[src/rtl/exu_completion_scheduler.sv]
// Issue/completion scheduler for fixed-latency execution units: reserves writeback slots,
// captures unit results into an output FIFO. Define EXU_INORDER_EN to force in-order completion.
module exu_completion_scheduler #(
    parameter int                     DATA_W     = 32,
    parameter int                     NUM_UNITS  = 3,
    parameter int                     SEL_W      = 2,
    parameter int                     TAG_W      = 4,
    parameter int                     MAX_LAT    = 8,
    parameter logic [4*NUM_UNITS-1:0] UNIT_LAT   = {4'd6, 4'd4, 4'd1},
    parameter int                     FIFO_DEPTH = 4
) (
    input  logic                        iClk,
    input  logic                        iRst,
    input  logic                        iIssueValid,
    output logic                        oIssueReady,
    input  logic [SEL_W-1:0]            iIssueUnit,
    input  logic [TAG_W-1:0]            iIssueTag,
    output logic [NUM_UNITS-1:0]        oUnitFire,
    input  logic [NUM_UNITS*DATA_W-1:0] iUnitResult,
    input  logic [NUM_UNITS*3-1:0]      iUnitFlags,
    output logic                        oResValid,
    input  logic                        iResReady,
    output logic [DATA_W-1:0]           oResData,
    output logic [TAG_W-1:0]            oResTag,
    output logic [SEL_W-1:0]            oResUnit,
    output logic [2:0]                  oResFlags,
    output logic                        oBusy
);

    localparam int          RW      = (MAX_LAT > 1) ? $clog2(MAX_LAT) : 1;
    localparam int          LW      = $clog2(MAX_LAT + 1);
    localparam int          PW      = (FIFO_DEPTH > 1) ? $clog2(FIFO_DEPTH) : 1;
    localparam int          CW      = $clog2(FIFO_DEPTH + 1);
    localparam int          EW      = 3 + SEL_W + TAG_W + DATA_W;
    localparam logic [31:0] DEPTH_U = FIFO_DEPTH;

    for (genvar g = 0; g < NUM_UNITS; g++) begin : g_lat_chk
        if (UNIT_LAT[g*4 +: 4] == 4'd0 || int'(UNIT_LAT[g*4 +: 4]) > MAX_LAT) begin : g_bad
            $fatal(1, "UNIT_LAT entry outside 1..MAX_LAT");
        end
    end
    if (FIFO_DEPTH < 2 || (FIFO_DEPTH & (FIFO_DEPTH - 1)) != 0) begin : g_depth_bad
        $fatal(1, "FIFO_DEPTH must be a power of two >= 2");
    end
    if ((1 << SEL_W) < NUM_UNITS) begin : g_sel_bad
        $fatal(1, "SEL_W too narrow for NUM_UNITS");
    end

    // Unit codes beyond NUM_UNITS complete after one cycle with a zero result.
    function automatic logic [LW-1:0] lat_of(input logic [SEL_W-1:0] unit);
        logic [LW-1:0] lat;
        lat = LW'(1);
        for (int u = 0; u < NUM_UNITS; u++) begin
            if (unit == SEL_W'(u)) lat = LW'(UNIT_LAT[u*4 +: 4]);
        end
        return lat;
    endfunction

    // Countdown table: an entry captures its unit's result when remaining reaches zero.
    logic [MAX_LAT-1:0] ent_vld_q, ent_vld_d;
    logic [SEL_W-1:0]   ent_unit_q [MAX_LAT];
    logic [SEL_W-1:0]   ent_unit_d [MAX_LAT];
    logic [TAG_W-1:0]   ent_tag_q  [MAX_LAT];
    logic [TAG_W-1:0]   ent_tag_d  [MAX_LAT];
    logic [RW-1:0]      ent_rem_q  [MAX_LAT];
    logic [RW-1:0]      ent_rem_d  [MAX_LAT];

    logic [EW-1:0]      fifo_mem_q [FIFO_DEPTH];
    logic [PW-1:0]      wr_ptr_q, wr_ptr_d;
    logic [PW-1:0]      rd_ptr_q, rd_ptr_d;
    logic [CW-1:0]      cnt_q, cnt_d;

    logic [LW-1:0]      issue_lat;
    logic [RW-1:0]      issue_rem;
    logic [LW-1:0]      inflight;
    logic               slot_busy;
    logic               order_block;
    logic               credit_ok;
    logic               accept;
    logic               cap_hit;
    logic [SEL_W-1:0]   cap_unit;
    logic [TAG_W-1:0]   cap_tag;
    logic [DATA_W-1:0]  cap_data;
    logic [2:0]         cap_flags;
    logic [RW-1:0]      alloc_idx;
    logic               alloc_found;
    logic               push;
    logic               pop;
    logic [EW-1:0]      head;

    always_comb begin
        issue_lat   = lat_of(iIssueUnit);
        issue_rem   = RW'(issue_lat - LW'(1));
        inflight    = '0;
        slot_busy   = 1'b0;
        order_block = 1'b0;
        cap_hit     = 1'b0;
        cap_unit    = '0;
        cap_tag     = '0;
        alloc_idx   = '0;
        alloc_found = 1'b0;
        for (int i = 0; i < MAX_LAT; i++) begin
            if (ent_vld_q[i]) begin
                inflight = inflight + LW'(1);
                if (LW'(ent_rem_q[i]) == issue_lat) slot_busy = 1'b1;
                if (LW'(ent_rem_q[i]) >= issue_lat) order_block = 1'b1;
                if (ent_rem_q[i] == '0) begin
                    cap_hit  = 1'b1;
                    cap_unit = ent_unit_q[i];
                    cap_tag  = ent_tag_q[i];
                end
            end
            // A capturing entry frees its slot this cycle, so it may be reused.
            if (!alloc_found && (!ent_vld_q[i] || ent_rem_q[i] == '0)) begin
                alloc_found = 1'b1;
                alloc_idx   = RW'(i);
            end
        end

        // Capturing entries still count against credit; their FIFO push lands at cycle end.
        credit_ok = (32'(inflight) + 32'(cnt_q)) < DEPTH_U;
`ifdef EXU_INORDER_EN
        oIssueReady = !iRst && !slot_busy && credit_ok && !order_block;
`else
        oIssueReady = !iRst && !slot_busy && credit_ok;
`endif
        accept = iIssueValid && oIssueReady;

        oUnitFire = '0;
        cap_data  = '0;
        cap_flags = '0;
        for (int u = 0; u < NUM_UNITS; u++) begin
            if (accept && iIssueUnit == SEL_W'(u)) oUnitFire[u] = 1'b1;
            if (cap_hit && cap_unit == SEL_W'(u)) begin
                cap_data  = iUnitResult[u*DATA_W +: DATA_W];
                cap_flags = iUnitFlags[u*3 +: 3];
            end
        end
    end

    always_comb begin
        for (int i = 0; i < MAX_LAT; i++) begin
            ent_vld_d[i]  = ent_vld_q[i] && (ent_rem_q[i] != '0);
            ent_rem_d[i]  = ent_rem_q[i] - RW'(1);
            ent_unit_d[i] = ent_unit_q[i];
            ent_tag_d[i]  = ent_tag_q[i];
        end
        if (accept) begin
            ent_vld_d[alloc_idx]  = 1'b1;
            ent_rem_d[alloc_idx]  = issue_rem;
            ent_unit_d[alloc_idx] = iIssueUnit;
            ent_tag_d[alloc_idx]  = iIssueTag;
        end

        push     = cap_hit;
        pop      = (cnt_q != '0) && iResReady;
        wr_ptr_d = push ? wr_ptr_q + PW'(1) : wr_ptr_q;
        rd_ptr_d = pop ? rd_ptr_q + PW'(1) : rd_ptr_q;
        cnt_d    = cnt_q;
        if (push && !pop) cnt_d = cnt_q + CW'(1);
        if (!push && pop) cnt_d = cnt_q - CW'(1);
    end

    always_ff @(posedge iClk) begin
        if (iRst) begin
            ent_vld_q <= '0;
            wr_ptr_q  <= '0;
            rd_ptr_q  <= '0;
            cnt_q     <= '0;
        end else begin
            ent_vld_q <= ent_vld_d;
            wr_ptr_q  <= wr_ptr_d;
            rd_ptr_q  <= rd_ptr_d;
            cnt_q     <= cnt_d;
        end
    end

    // Payload storage carries no reset; validity is tracked by ent_vld_q and cnt_q.
    always_ff @(posedge iClk) begin
        ent_unit_q <= ent_unit_d;
        ent_tag_q  <= ent_tag_d;
        ent_rem_q  <= ent_rem_d;
        if (push) fifo_mem_q[wr_ptr_q] <= {cap_flags, cap_unit, cap_tag, cap_data};
    end

    always_comb begin
        head      = fifo_mem_q[rd_ptr_q];
        oResValid = (cnt_q != '0);
        {oResFlags, oResUnit, oResTag, oResData} = oResValid ? head : '0;
        oBusy     = (|ent_vld_q) || (cnt_q != '0);
    end

endmodule

[config.mk]
export PLATFORM = ihp-sg13g2
export DESIGN_NAME = exu_completion_scheduler
export DESIGN_NICKNAME = d
export VERILOG_FILES = /design/src/rtl/exu_completion_scheduler.sv
export SDC_FILE = /design/constraint.sdc
export NUM_CORES = 1
export LEC_CHECK = 0
export ABC_AREA = 1
export BUFFER_PORTS_ARGS = -buffer_cell sg13g2_buf_2
export CAP_MARGIN = 20
export CORE_MARGIN = 35
export CORE_UTILIZATION = 40
export CTS_CLUSTER_SIZE = 6
export DETAILED_ROUTE_END_ITERATION = 12
export MAX_ROUTING_LAYER = Metal4
export PLACE_DENSITY = 0.65
export SLEW_MARGIN = 20
export SYNTH_ARGS = -nofsm -noshare
export SYNTH_HDL_FRONTEND = slang
export SYNTH_SLANG_ARGS = --single-unit
[constraint.sdc]
create_clock -name iClk -period 2.6 [get_ports iClk]
set_input_delay 0.26 -clock iClk [delete_from_list [all_inputs] [get_ports iClk]]
set_output_delay 0.26 -clock iClk [all_outputs]
set_load 0.005 [all_outputs]
==> summary.md, run 1 <==
| Metric | Value |
|---|---|
| Status | complete, no violations |
| Setup CP Type | reg2out |
| Cell Area, Placed | 0.0256 sq mm |
| Area of the core | 0.0545 sq mm |
| Die W | 306 um |
| TritonCTS clock tree | built |
| Netlist Area Pre-Place | 0.0223 sq mm |
| Syn Inst Count | 1583 |
| Commonest non-fill, non-tap cell in the layout | nand2_1 |
| Unrepaired setup endpoints after global routing | no |
| Hold buffers post-CTS | 0 |
| Leading area contributor after synthesis | dfrbpq_1 |
| PwrDens | 430 mW/mm^2 |
| Global-route wire length before repair | 73700 um |
| Net Sw Power | 0.00283 W |
| Final Cell Area | 0.0276 sq mm |
| Switching share of power | 23.9% |
| Root Buffer | buf_8 |
| # diodes | 0 |
| Post-cts gate resize count | 0 |
| Fin. max-slew vios | 0 |
| RR Startpoint | ent_rem_q[0]$_DFF_P_ |
| DRT Wirelength | 48000 um |
| P_int | 0.00904 W |
| Routed Antenna Nets | 0 |
| Fraction of layout cells with a size suffix above 1 | 11.4% |
| Register share of total power | 49.6% |
| Vias | 11000 |
| Metal3 wire len | 23000 um |
| Count of unique library cells instantiated by Yosys | 26 |
| Routed wl Metal4 | 917 um |
| Initial antenna violation count | 0 |
| Hold path startpoint | iRst |
| GPL Wtd Cong | 0.716 |
| CP startpoint | ent_vld_q[0]$_SDFF_PP0_ |
| Crit path DAT | 1.97 ns |
| Clk_skew | 0.0125 ns |
| Static leakage | 1810 nW |
| WL/cell | 23.2 um |
| Critical Path Fanout Max | 8 |
| Clk Latency, worst-skew pair | 0.31 ns |
| DR pass1 iterations | 4 |
| Clk network pwr share | 30.6% |
| Number of global-route vias before repair | 11400 |
| Max-cap violation count | 0 |
| Critical Path End Type | primary output |
| Yosys top cell area share | 50.3% |
| DP HPWL | 38900 um |
| Vias per cell | 5.33 |
| Setup TNS | 0 ns |
| Initial Utilization | 41.0% |
| Data required, critical path | 2.34 ns |
| Max-fanout violation count | 0 |
| Logic pwr share | 19.7% |
| Port bufs | 161 |
| Layout area overhead | 23.7% |
| Yosys reg bits | 229 |
| Final #Nets | 2184 |
| DIE HEIGHT | 306 um |
| GRT Util Overall | 9.02% |
| Clock Path Buffers | 3 |
| Pin count of the biggest net entering global routing | 9 |
| H-Tree Depth | 3 |
| FMAX | 0.448 GHz |
| Max-Slew Margin vs Limit | 85.0% |
| Clk sinks | 229 |
| Min-delay worst type | in2reg |
| Register area | 0.0112 sq mm |
| Setup crit start kind | flop |
| Seq/Total Area, Yosys | 50.3% |
| Initial DRC count | 494 |
| Top cells by area, synth | dfrbpq_1, nand2_1, o21ai_1 |
| DRC | 0 |
| Fin Hold WS | 0.164 ns |
| Tap cells | 0 |
| Final setup violation count | 0 |
| Period utilization | 85.9% |
| Post-layout min period | 2.23 ns |
| Rows | 61 |
| Clock slew at reported path FFs | 0.02 ns |
| Slew @ Worst Pin | 0.376 ns |
| CTS Buf Count | 48 |
| Yosys Warn Count | 3 |
| DIE AREA | 0.0938 sq mm |
| Hold Vio Cnt, Final | 0 |
| Wire length on Metal2 | 24000 um |
| Maximum VDD drop | 12.8 mV |
| Commonest non-fill, non-tap cells in the layout | nand2_1, o21ai_1, dfrbpq_1, tiehi, inv_1 |
| # fillers | 3222 |
| # IOs | 162 |
| Power, Total | 0.0119 W |
| Total gr overflow | 0 |
| Post-CTS setup buffers | 0 |
| Syn Area/Cell | 14.1 sq um |
| Multi-input combinational cell area | 0.00898 sq mm |
==> Yosys cell counts (all sizes together) <==
| cell | number |
|---|---|
| nand2 | 371 |
| o21ai | 240 |
| dfrbpq | 229 |
| inv | 197 |
| a21oi | 150 |
| buf | 111 |
| nand3 | 89 |
| nor2 | 82 |
| nand4 | 42 |
| nand2b | 17 |
| xnor2 | 17 |
| nor3 | 14 |
| mux2 | 7 |
| nor4 | 4 |
| a21o | 3 |
| a22oi | 3 |
| nor2b | 3 |
| a221oi | 2 |
| and2 | 1 |
| tiehi | 1 |
==> registers in the layout, indices dropped and copies added, names as in the netlist, named ones only <==
register and count:
ent_unit_q 8, ent_tag_q 16, fifo_mem_q 164, rd_ptr_q 2, wr_ptr_q 2, ent_rem_q 24
cnt_q 3, ent_vld_q 8
==> per-layer routing <==
layer / share of wire [%] / vias to the layer above / track usage (%)
Metal5: 0 / - / -
Metal4: 1.9 / 0 / 0.0359
Metal3: 48 / 156 / 11.5
Metal2: 50 / 4818 / 14.9
Metal1: - / 6069 / -
==> final timing paths <==
path / to / cells past startpoint / slack (ns)
hold reg to reg: ent_unit_q[8]$_DFFE_PP_ / 2 / 0.29
hold / removal: cnt_q[1]$_SDFFE_PP0P_ / 4 / 0.16
setup reg to reg: fifo_mem_q[1][11]$_DFFE_PP_ / 16 / 0.37
setup / recovery: oUnitFire[0] / 13 / 0.37
==> critical path, stage by stage, from the launching register on <==
cell      delay, ns
dfrbpq_1       0.26
inv_2          0.07
nand2_2        0.05
nand2_1        0.09
nand2_2        0.05
nand3_1        0.14
nand3_1        0.13
nand3_1        0.19
nand3_1        0.11
nand3_1        0.11
nor2_2         0.17
nand2_2        0.11
nor3_1         0.10
buf_2          0.10
==> through the flow <==
| stage | utilization, % | instances | setup WS [ns] |
|---|---|---|---|
| floorplan | - | 1811 | 0.854 |
| detailed placement | 46.9 | 2019 | 0.320 |
| CTS | 50.7 | 2070 | 0.319 |
| global placement | 46.9 | 2019 | 0.332 |
| global route | 50.7 | 2070 | 0.0672 |
| finish | 50.7 | 2070 | 0.367 |
==> area by class of cell <==
class,instances,share of cell area [%]
Inverter,197,3.90
Multi-Input combinational cell,1045,32.5
Tie cell,229,6.02
Sequential cell,229,40.6
Timing Repair Buffer,319,9.52
Clock buffer,49,7.34
Clock inverter,2,0.0592
==> power groups by stage <==
stage | Combinational (W) | Sequential (W) | Clock, W
3_5_place_dp | 0.00237 | 0.00592 | 0
2_1_floorplan | 0.00149 | 0.00584 | 0
6_report | 0.00234 | 0.00589 | 0.00364
3_3_place_gp | 0.00234 | 0.00591 | 0
4_1_cts | 0.00239 | 0.00589 | 0.00368
5_1_grt | 0.00268 | 0.00594 | 0.00382
==> kinds of logic (layout without fill, tap and decap cells) <==
family,after synthesis,count (layout),share of synthesized area [%]
AND/OR/NAND/NOR,623,623,22.2
AO/OA/AOI/OAI,398,398,16.3
buffers and inverters,308,567,9.49
flip-flops,229,229,50.3
XOR/XNOR,17,17,1.11
multiplexers,7,7,0.569
other,1,229,0.0325
No activity file was read; power rests on OpenSTA's default activity.
==> run 2: changes to the inputs <==
--- a/config.mk
+++ b/config.mk
@@ -6,14 +6,16 @@
 export NUM_CORES = 1
 export LEC_CHECK = 0
 export ABC_AREA = 1
-export BUFFER_PORTS_ARGS = -buffer_cell sg13g2_buf_2
 export CAP_MARGIN = 20
+export CELL_PAD_IN_SITES_DETAIL_PLACEMENT = 0
+export CELL_PAD_IN_SITES_GLOBAL_PLACEMENT = 1
 export CORE_MARGIN = 35
 export CORE_UTILIZATION = 40
 export CTS_CLUSTER_SIZE = 6
 export DETAILED_ROUTE_END_ITERATION = 12
+export DONT_BUFFER_PORTS = 1
 export MAX_ROUTING_LAYER = Metal4
-export PLACE_DENSITY = 0.65
+export PLACE_DENSITY = 0.74
 export SLEW_MARGIN = 20
 export SYNTH_ARGS = -nofsm -noshare
 export SYNTH_HDL_FRONTEND = slang
==> run 2 against run 1 <==
Clock-buffer cell count unchanged. Register-to-register slack about the same. Largest cell class unchanged. Design area down 5.2%. Non-clock buffer count down 166. Fmax down 0.42%. Critical path depth down 1. Worst hold slack worse by 0.14 ns. Clock power about the same. Clock skew down 0.0027 ns. Combinational power down 12%. Power down 2.0%. Die area unchanged.
==> summary.md, run 2 (synthesis gave the netlist of run 1 again) <==
| Metric | Value |
|---|---|
| Status | complete, no violations |
| PwrDens | 445 mW/mm^2 |
| GRT Util Overall | 9.32% |
| Cells on Worst Hold Path | 1 |
| Setup TNS | 0 ns |
| Register share of total power | 50.7% |
| Clock slew at reported path FFs | 0.02 ns |
| WL/cell | 26.0 um |
| Clk_skew | 0.00986 ns |
| Top flop regs | fifo_mem_q (164), ent_rem_q (24), ent_tag_q (16) |
| Post-CTS setup buffers | 0 |
| DIE AREA | 0.0938 sq mm |
| Crit path DAT | 1.98 ns |
| Post-layout min period | 2.24 ns |
| Biggest register | fifo_mem_q |
| Max-cap violation count | 0 |
| Unrepaired setup endpoints after global routing | no |
| Slew @ Worst Pin | 0.441 ns |
| Tap cells | 0 |
| Routed Antenna Nets | 0 |
| Clock Path Buffers | 3 |
| Die W | 306 um |
| Setup CP Type | reg2out |
| Setup crit start kind | flop |
| DR pass1 iterations | 5 |
| Vias per cell | 5.54 |
| DRC | 0 |
| Commonest non-fill, non-tap cells in the layout | nand2_1, o21ai_1, dfrbpq_1, tiehi, inv_1 |
| Data required, critical path | 2.34 ns |
| Fin. max-slew vios | 0 |
| DP HPWL | 38900 um |
| Total gr overflow | 0 |
| Maximum VDD drop | 5.19 mV |
| Power, Total | 0.0116 W |
| Pin count of the biggest net entering global routing | 42 |
| Reg2Reg Depth | 15 |
| Initial Utilization | 41.0% |
| CTS Buf Count | 48 |
| FMAX | 0.446 GHz |
| Port bufs | 0 |
| Critical Path End Type | primary output |
| Final #Nets | 2018 |
| Clk Latency, worst-skew pair | 0.31 ns |
| Min-delay worst type | in2reg |
| Clk sinks | 229 |
| GPL Wtd Cong | 0.712 |
| Commonest non-fill, non-tap cell in the layout | nand2_1 |
| Initial antenna violation count | 0 |
| P_int | 0.00881 W |
| Root Buffer | buf_8 |
| TritonCTS clock tree | built |
| H-Tree Depth | 3 |
| Static leakage | 1880 nW |
| Logic pwr share | 17.8% |
| Fraction of layout cells with a size suffix above 1 | 3.99% |
| Period utilization | 86.2% |
| Global-route wire length before repair | 74300 um |
| # IOs | 162 |
| Net Sw Power | 0.00283 W |
| Hold Vio Cnt, Final | 0 |
| Layout area overhead | 17.3% |
| Critical Path Fanout Max | 8 |
| Rows | 61 |
| Clk network pwr share | 31.6% |
| DRT Wirelength | 49500 um |
| Max-fanout violation count | 0 |
| Final setup violation count | 0 |
| Max FFs per register | 164 |
| DIE HEIGHT | 306 um |
| Max-Slew Margin vs Limit | 82.4% |
| Area of the core | 0.0545 sq mm |
| Switching share of power | 24.3% |
| # diodes | 0 |
| Initial DRC count | 501 |
| Number of global-route vias before repair | 10800 |
| Vias | 10600 |
run 2: cell types whose count changed in the layout (fill, tap and decap cells not counted):
cell           change
buf_2            -163
nor2_2             +1
dlygate4sd3_1      +5
nor2_1             -1
buf_8              +1
buf_1              -9
run 2: worst paths after layout:
kind / from / endpoint / slack, ns
min: iRst / rd_ptr_q[1]$_SDFFE_PP0P_ / 0.03
max reg2reg: ent_rem_q[1]$_DFF_P_ / fifo_mem_q[3][24]$_DFFE_PP_ / 0.36
min reg2reg: ent_tag_q[18]$_DFFE_PP_ / ent_tag_q[18]$_DFFE_PP_ / 0.29
max: ent_vld_q[1]$_SDFF_PP0_ / oUnitFire[0] / 0.36
run 2: layer usage:
layer | vias to the layer above | GRT usage [%] | routed length (um)
Metal1 | 5736 | - | -
Metal2 | 4670 | 16.1 | 25900
Metal3 | 149 | 11.3 | 22700
Metal4 | 0 | 0.0538 | 890
Metal5 | - | - | 0
run 2: per-stage QoR:
| stage | cell area, sq um | hold WS [ns] | setup slack [ns] | std cells | util [%] |
|---|---|---|---|---|---|
| detailed placement | 24000 | 0.282 | 0.169 | 1848 | 44.2 |
| global route | 26200 | 0.00150 | 0.0491 | 1904 | 48.1 |
| floorplan | 24000 | 0.265 | 0.854 | 1811 | - |
| global placement | 24000 | 0.280 | 0.203 | 1848 | 44.2 |
| CTS | 26100 | 0.00555 | 0.142 | 1902 | 48.0 |
| finish | 26200 | 0.0281 | 0.358 | 1904 | 48.1 |
run 2: area by class of cell:
class	instances	area, sq um
Tie cell	229	1660
Inverter	197	1080
Multi-Input combinational cell	1045	8980
Timing Repair Buffer	153	1190
Clock inverter	2	16.3
Clock buffer	49	2030
Fill cell	3298	28300
Sequential cell	229	11200
run 2: power groups by stage:
| stage | Combinational (W) | Clock [W] | Sequential [W] |
|---|---|---|---|
| final | 0.00207 | 0.00367 | 0.00590 |
| after global routing | 0.00242 | 0.00386 | 0.00595 |
| after CTS | 0.00214 | 0.00372 | 0.00590 |
| after detailed placement | 0.00212 | 0 | 0.00593 |
| after global placement | 0.00208 | 0 | 0.00592 |
| after floorplan | 0.00149 | 0 | 0.00584 |
run 2: what timing repair did:
action                                  4_1_cts  5_1_grt
hold buffers                                  3        2
resized for setup                             0        1
endpoints found under the setup margin        0        8
hold endpoints to repair                      4        6
run 2: worst max-delay path, stage by stage, from the launching register on:
cell,delay (ns)
dfrbpq_1,0.25
inv_2,0.06
nand2_2,0.05
nand2_1,0.08
nand2_2,0.05
nand3_1,0.14
nand3_1,0.13
nand3_1,0.20
nand3_1,0.11
nand3_1,0.12
nor2_2,0.20
nand2_2,0.12
nor3_1,0.16
==> run 3: changes to the inputs <==
==> constraint.sdc (replaced) <==
create_clock -name iClk -period 2.78 [get_ports iClk]
set_input_delay 0.278 -clock iClk [delete_from_list [all_inputs] [get_ports iClk]]
set_output_delay 0.278 -clock iClk [all_outputs]
set_load 0.005 [all_outputs]
==> run 3 against run 2 <==
Clock skew barely moved. Combinational power fell by 7%. Sequential power fell by 6.4%. Power fell by 6.8%. Global-route usage fell by 0.27 points. First-iteration DRC count fell by 20%. Final cell count fell by 0.37%. Critical path type is now reg2reg. Critical endpoint is now fifo_mem_q[2][20]$_DFFE_PP_. Highest routed layer unchanged.
==> summary.md, run 3 (synthesis gave the netlist of run 1 again) <==
| Metric | Value |
|---|---|
| Crit path DAT | 2.55 ns |
| Wire length on Metal2 | 25100 um |
| Port bufs | 0 |
| Setup crit start kind | flop |
| Vias per cell | 5.47 |
| DIE HEIGHT | 306 um |
| H-Tree Depth | 3 |
| Period utilization | 85.3% |
| Register area | 0.0112 sq mm |
| PwrDens | 416 mW/mm^2 |
| Status | complete, no violations |
| # IOs | 162 |
| Routed Antenna Nets | 0 |
| Routed wl Metal4 | 569 um |
| Initial DRC count | 399 |
| Area of the core | 0.0545 sq mm |
| Top flop regs | fifo_mem_q (164), ent_rem_q (24), ent_tag_q (16) |
| Vias | 10400 |
| DIE AREA | 0.0938 sq mm |
| Unrepaired setup endpoints after global routing | no |
| Metal3 wire len | 22500 um |
| Multi-input combinational cell area | 0.00898 sq mm |
| Data required, critical path | 2.95 ns |
| Setup TNS | 0 ns |
| # fillers | 3321 |
| Static leakage | 1880 nW |
| Layout area overhead | 16.7% |
| Slew @ Worst Pin | 0.487 ns |
| Min-delay worst type | in2reg |
| GPL Wtd Cong | 0.714 |
| Post-cts gate resize count | 0 |
| TritonCTS clock tree | built |
| Final worst slack | 0.408 ns |
| Global-route wire length before repair | 72500 um |
| Clock Path Buffers | 3 |
| Max FFs per register | 164 |
| Hold Vio Cnt, Final | 0 |
| Tap cells | 0 |
| Root Buffer | buf_8 |
| Die W | 306 um |
| Max-Slew Margin vs Limit | 80.6% |
| Critical Path End Type | flop |
| Pin count of the biggest net entering global routing | 42 |
| Setup CP Type | reg2reg |
| Clock slew at reported path FFs | 0.02 ns |
| DR pass1 iterations | 4 |
| Critical Path Fanout Max | 8 |
| Clk sinks | 229 |
| CTS Buf Count | 48 |
| FMAX | 0.422 GHz |
| Rows | 61 |
| Pre-CTS WS | 0.459 ns |
| Biggest register | fifo_mem_q |
| Post-layout min period | 2.37 ns |
| Fin. max-slew vios | 0 |
| Max-cap violation count | 0 |
| Number of global-route vias before repair | 10700 |
| Commonest non-fill, non-tap cell in the layout | nand2_1 |
| Commonest non-fill, non-tap cells in the layout | nand2_1, o21ai_1, dfrbpq_1, tiehi, inv_1 |
| Clk Latency, worst-skew pair | 0.31 ns |
| Initial antenna violation count | 0 |
| Clk_skew | 0.00949 ns |
| Max-fanout violation count | 0 |
| Final #Nets | 2011 |
| Initial Utilization | 41.0% |
| Maximum VDD drop | 7.46 mV |
| WL/cell | 25.4 um |
| Final setup violation count | 0 |
| DRC | 0 |
| GRT Util Overall | 9.05% |
| Fraction of layout cells with a size suffix above 1 | 3.85% |
| DP HPWL | 38300 um |
| # diodes | 0 |
| DRT Wirelength | 48100 um |
| Total gr overflow | 0 |
==> run 3: cell type report <==
class / count / area share (%)
flip-flops and latches: 229 / 43.1
clock buffers: 49 / 7.78
inverters: 197 / 4.14
repair buffers: 146 / 4.14
tie cells: 229 / 6.38
multi-input cells: 1045 / 34.4
clock inverters: 2 / 0.0627
==> run 3: power by group <==
group          total [W]  switching [W]  internal, W
Clock            0.00341        0.00108      0.00232
Sequential       0.00552       0.000230      0.00529
Combinational    0.00192        0.00129     0.000631
==> run 3: timing repair <==
| action | 4_1_cts | 5_1_grt |
|---|---|---|
| hold buffers | 0 | 1 |
| setup buffers | 0 | 0 |
| hold endpoints to repair | 0 | 1 |
==> run 3: metal layers <==
metal	vias to the layer above	part of all wire [%]	global-route usage, %
Metal1	5721	-	-
Metal2	4565	52	15.5
Metal3	92	47	11.1
Metal4	0	1.2	0.0224
Metal5	-	0	-
==> run 3: metrics by stage <==
step | utilization [%] | std cells | area [sq um] | total power [W] | hold WS [ns]
after floorplan | - | 1811 | 24000 | 0.00686 | 0.265
after global placement | 44.1 | 1845 | 24000 | 0.00747 | 0.281
after detailed placement | 44.1 | 1845 | 24000 | 0.00751 | 0.280
after CTS | 47.8 | 1896 | 26000 | 0.0109 | 0.00494
after global routing | 47.9 | 1897 | 26100 | 0.0114 | 0.00461
final | 47.9 | 1897 | 26100 | 0.0108 | 0.0235
==> run 3: worst max-delay path, cell delays in order, from the launching register on <==
cell and delay [ns]:
dfrbpq_1 0.19, nor2_1 0.13, nand3_1 0.18, nor2_2 0.16, nand2_1 0.08, nand3_1 0.05
nand3_1 0.15, buf_1 0.20, nor2_1 0.23, buf_1 0.17, buf_1 0.15, buf_1 0.19
nand2_1 0.08, nand3_1 0.13, nand2_1 0.08, o21ai_1 0.04
==> run 3: final timing paths <==
kind	cells after the start	endpoint	startpoint	slack [ns]
worst min register to register	2	ent_unit_q[8]$_DFFE_PP_	ent_unit_q[8]$_DFFE_PP_	0.29
worst min-delay path	1	ent_vld_q[1]$_SDFF_PP0_	iRst	0.02
worst max-delay path	15	fifo_mem_q[2][20]$_DFFE_PP_	ent_rem_q[21]$_DFF_P_	0.41
worst max register to register	15	fifo_mem_q[2][20]$_DFFE_PP_	ent_rem_q[21]$_DFF_P_	0.41
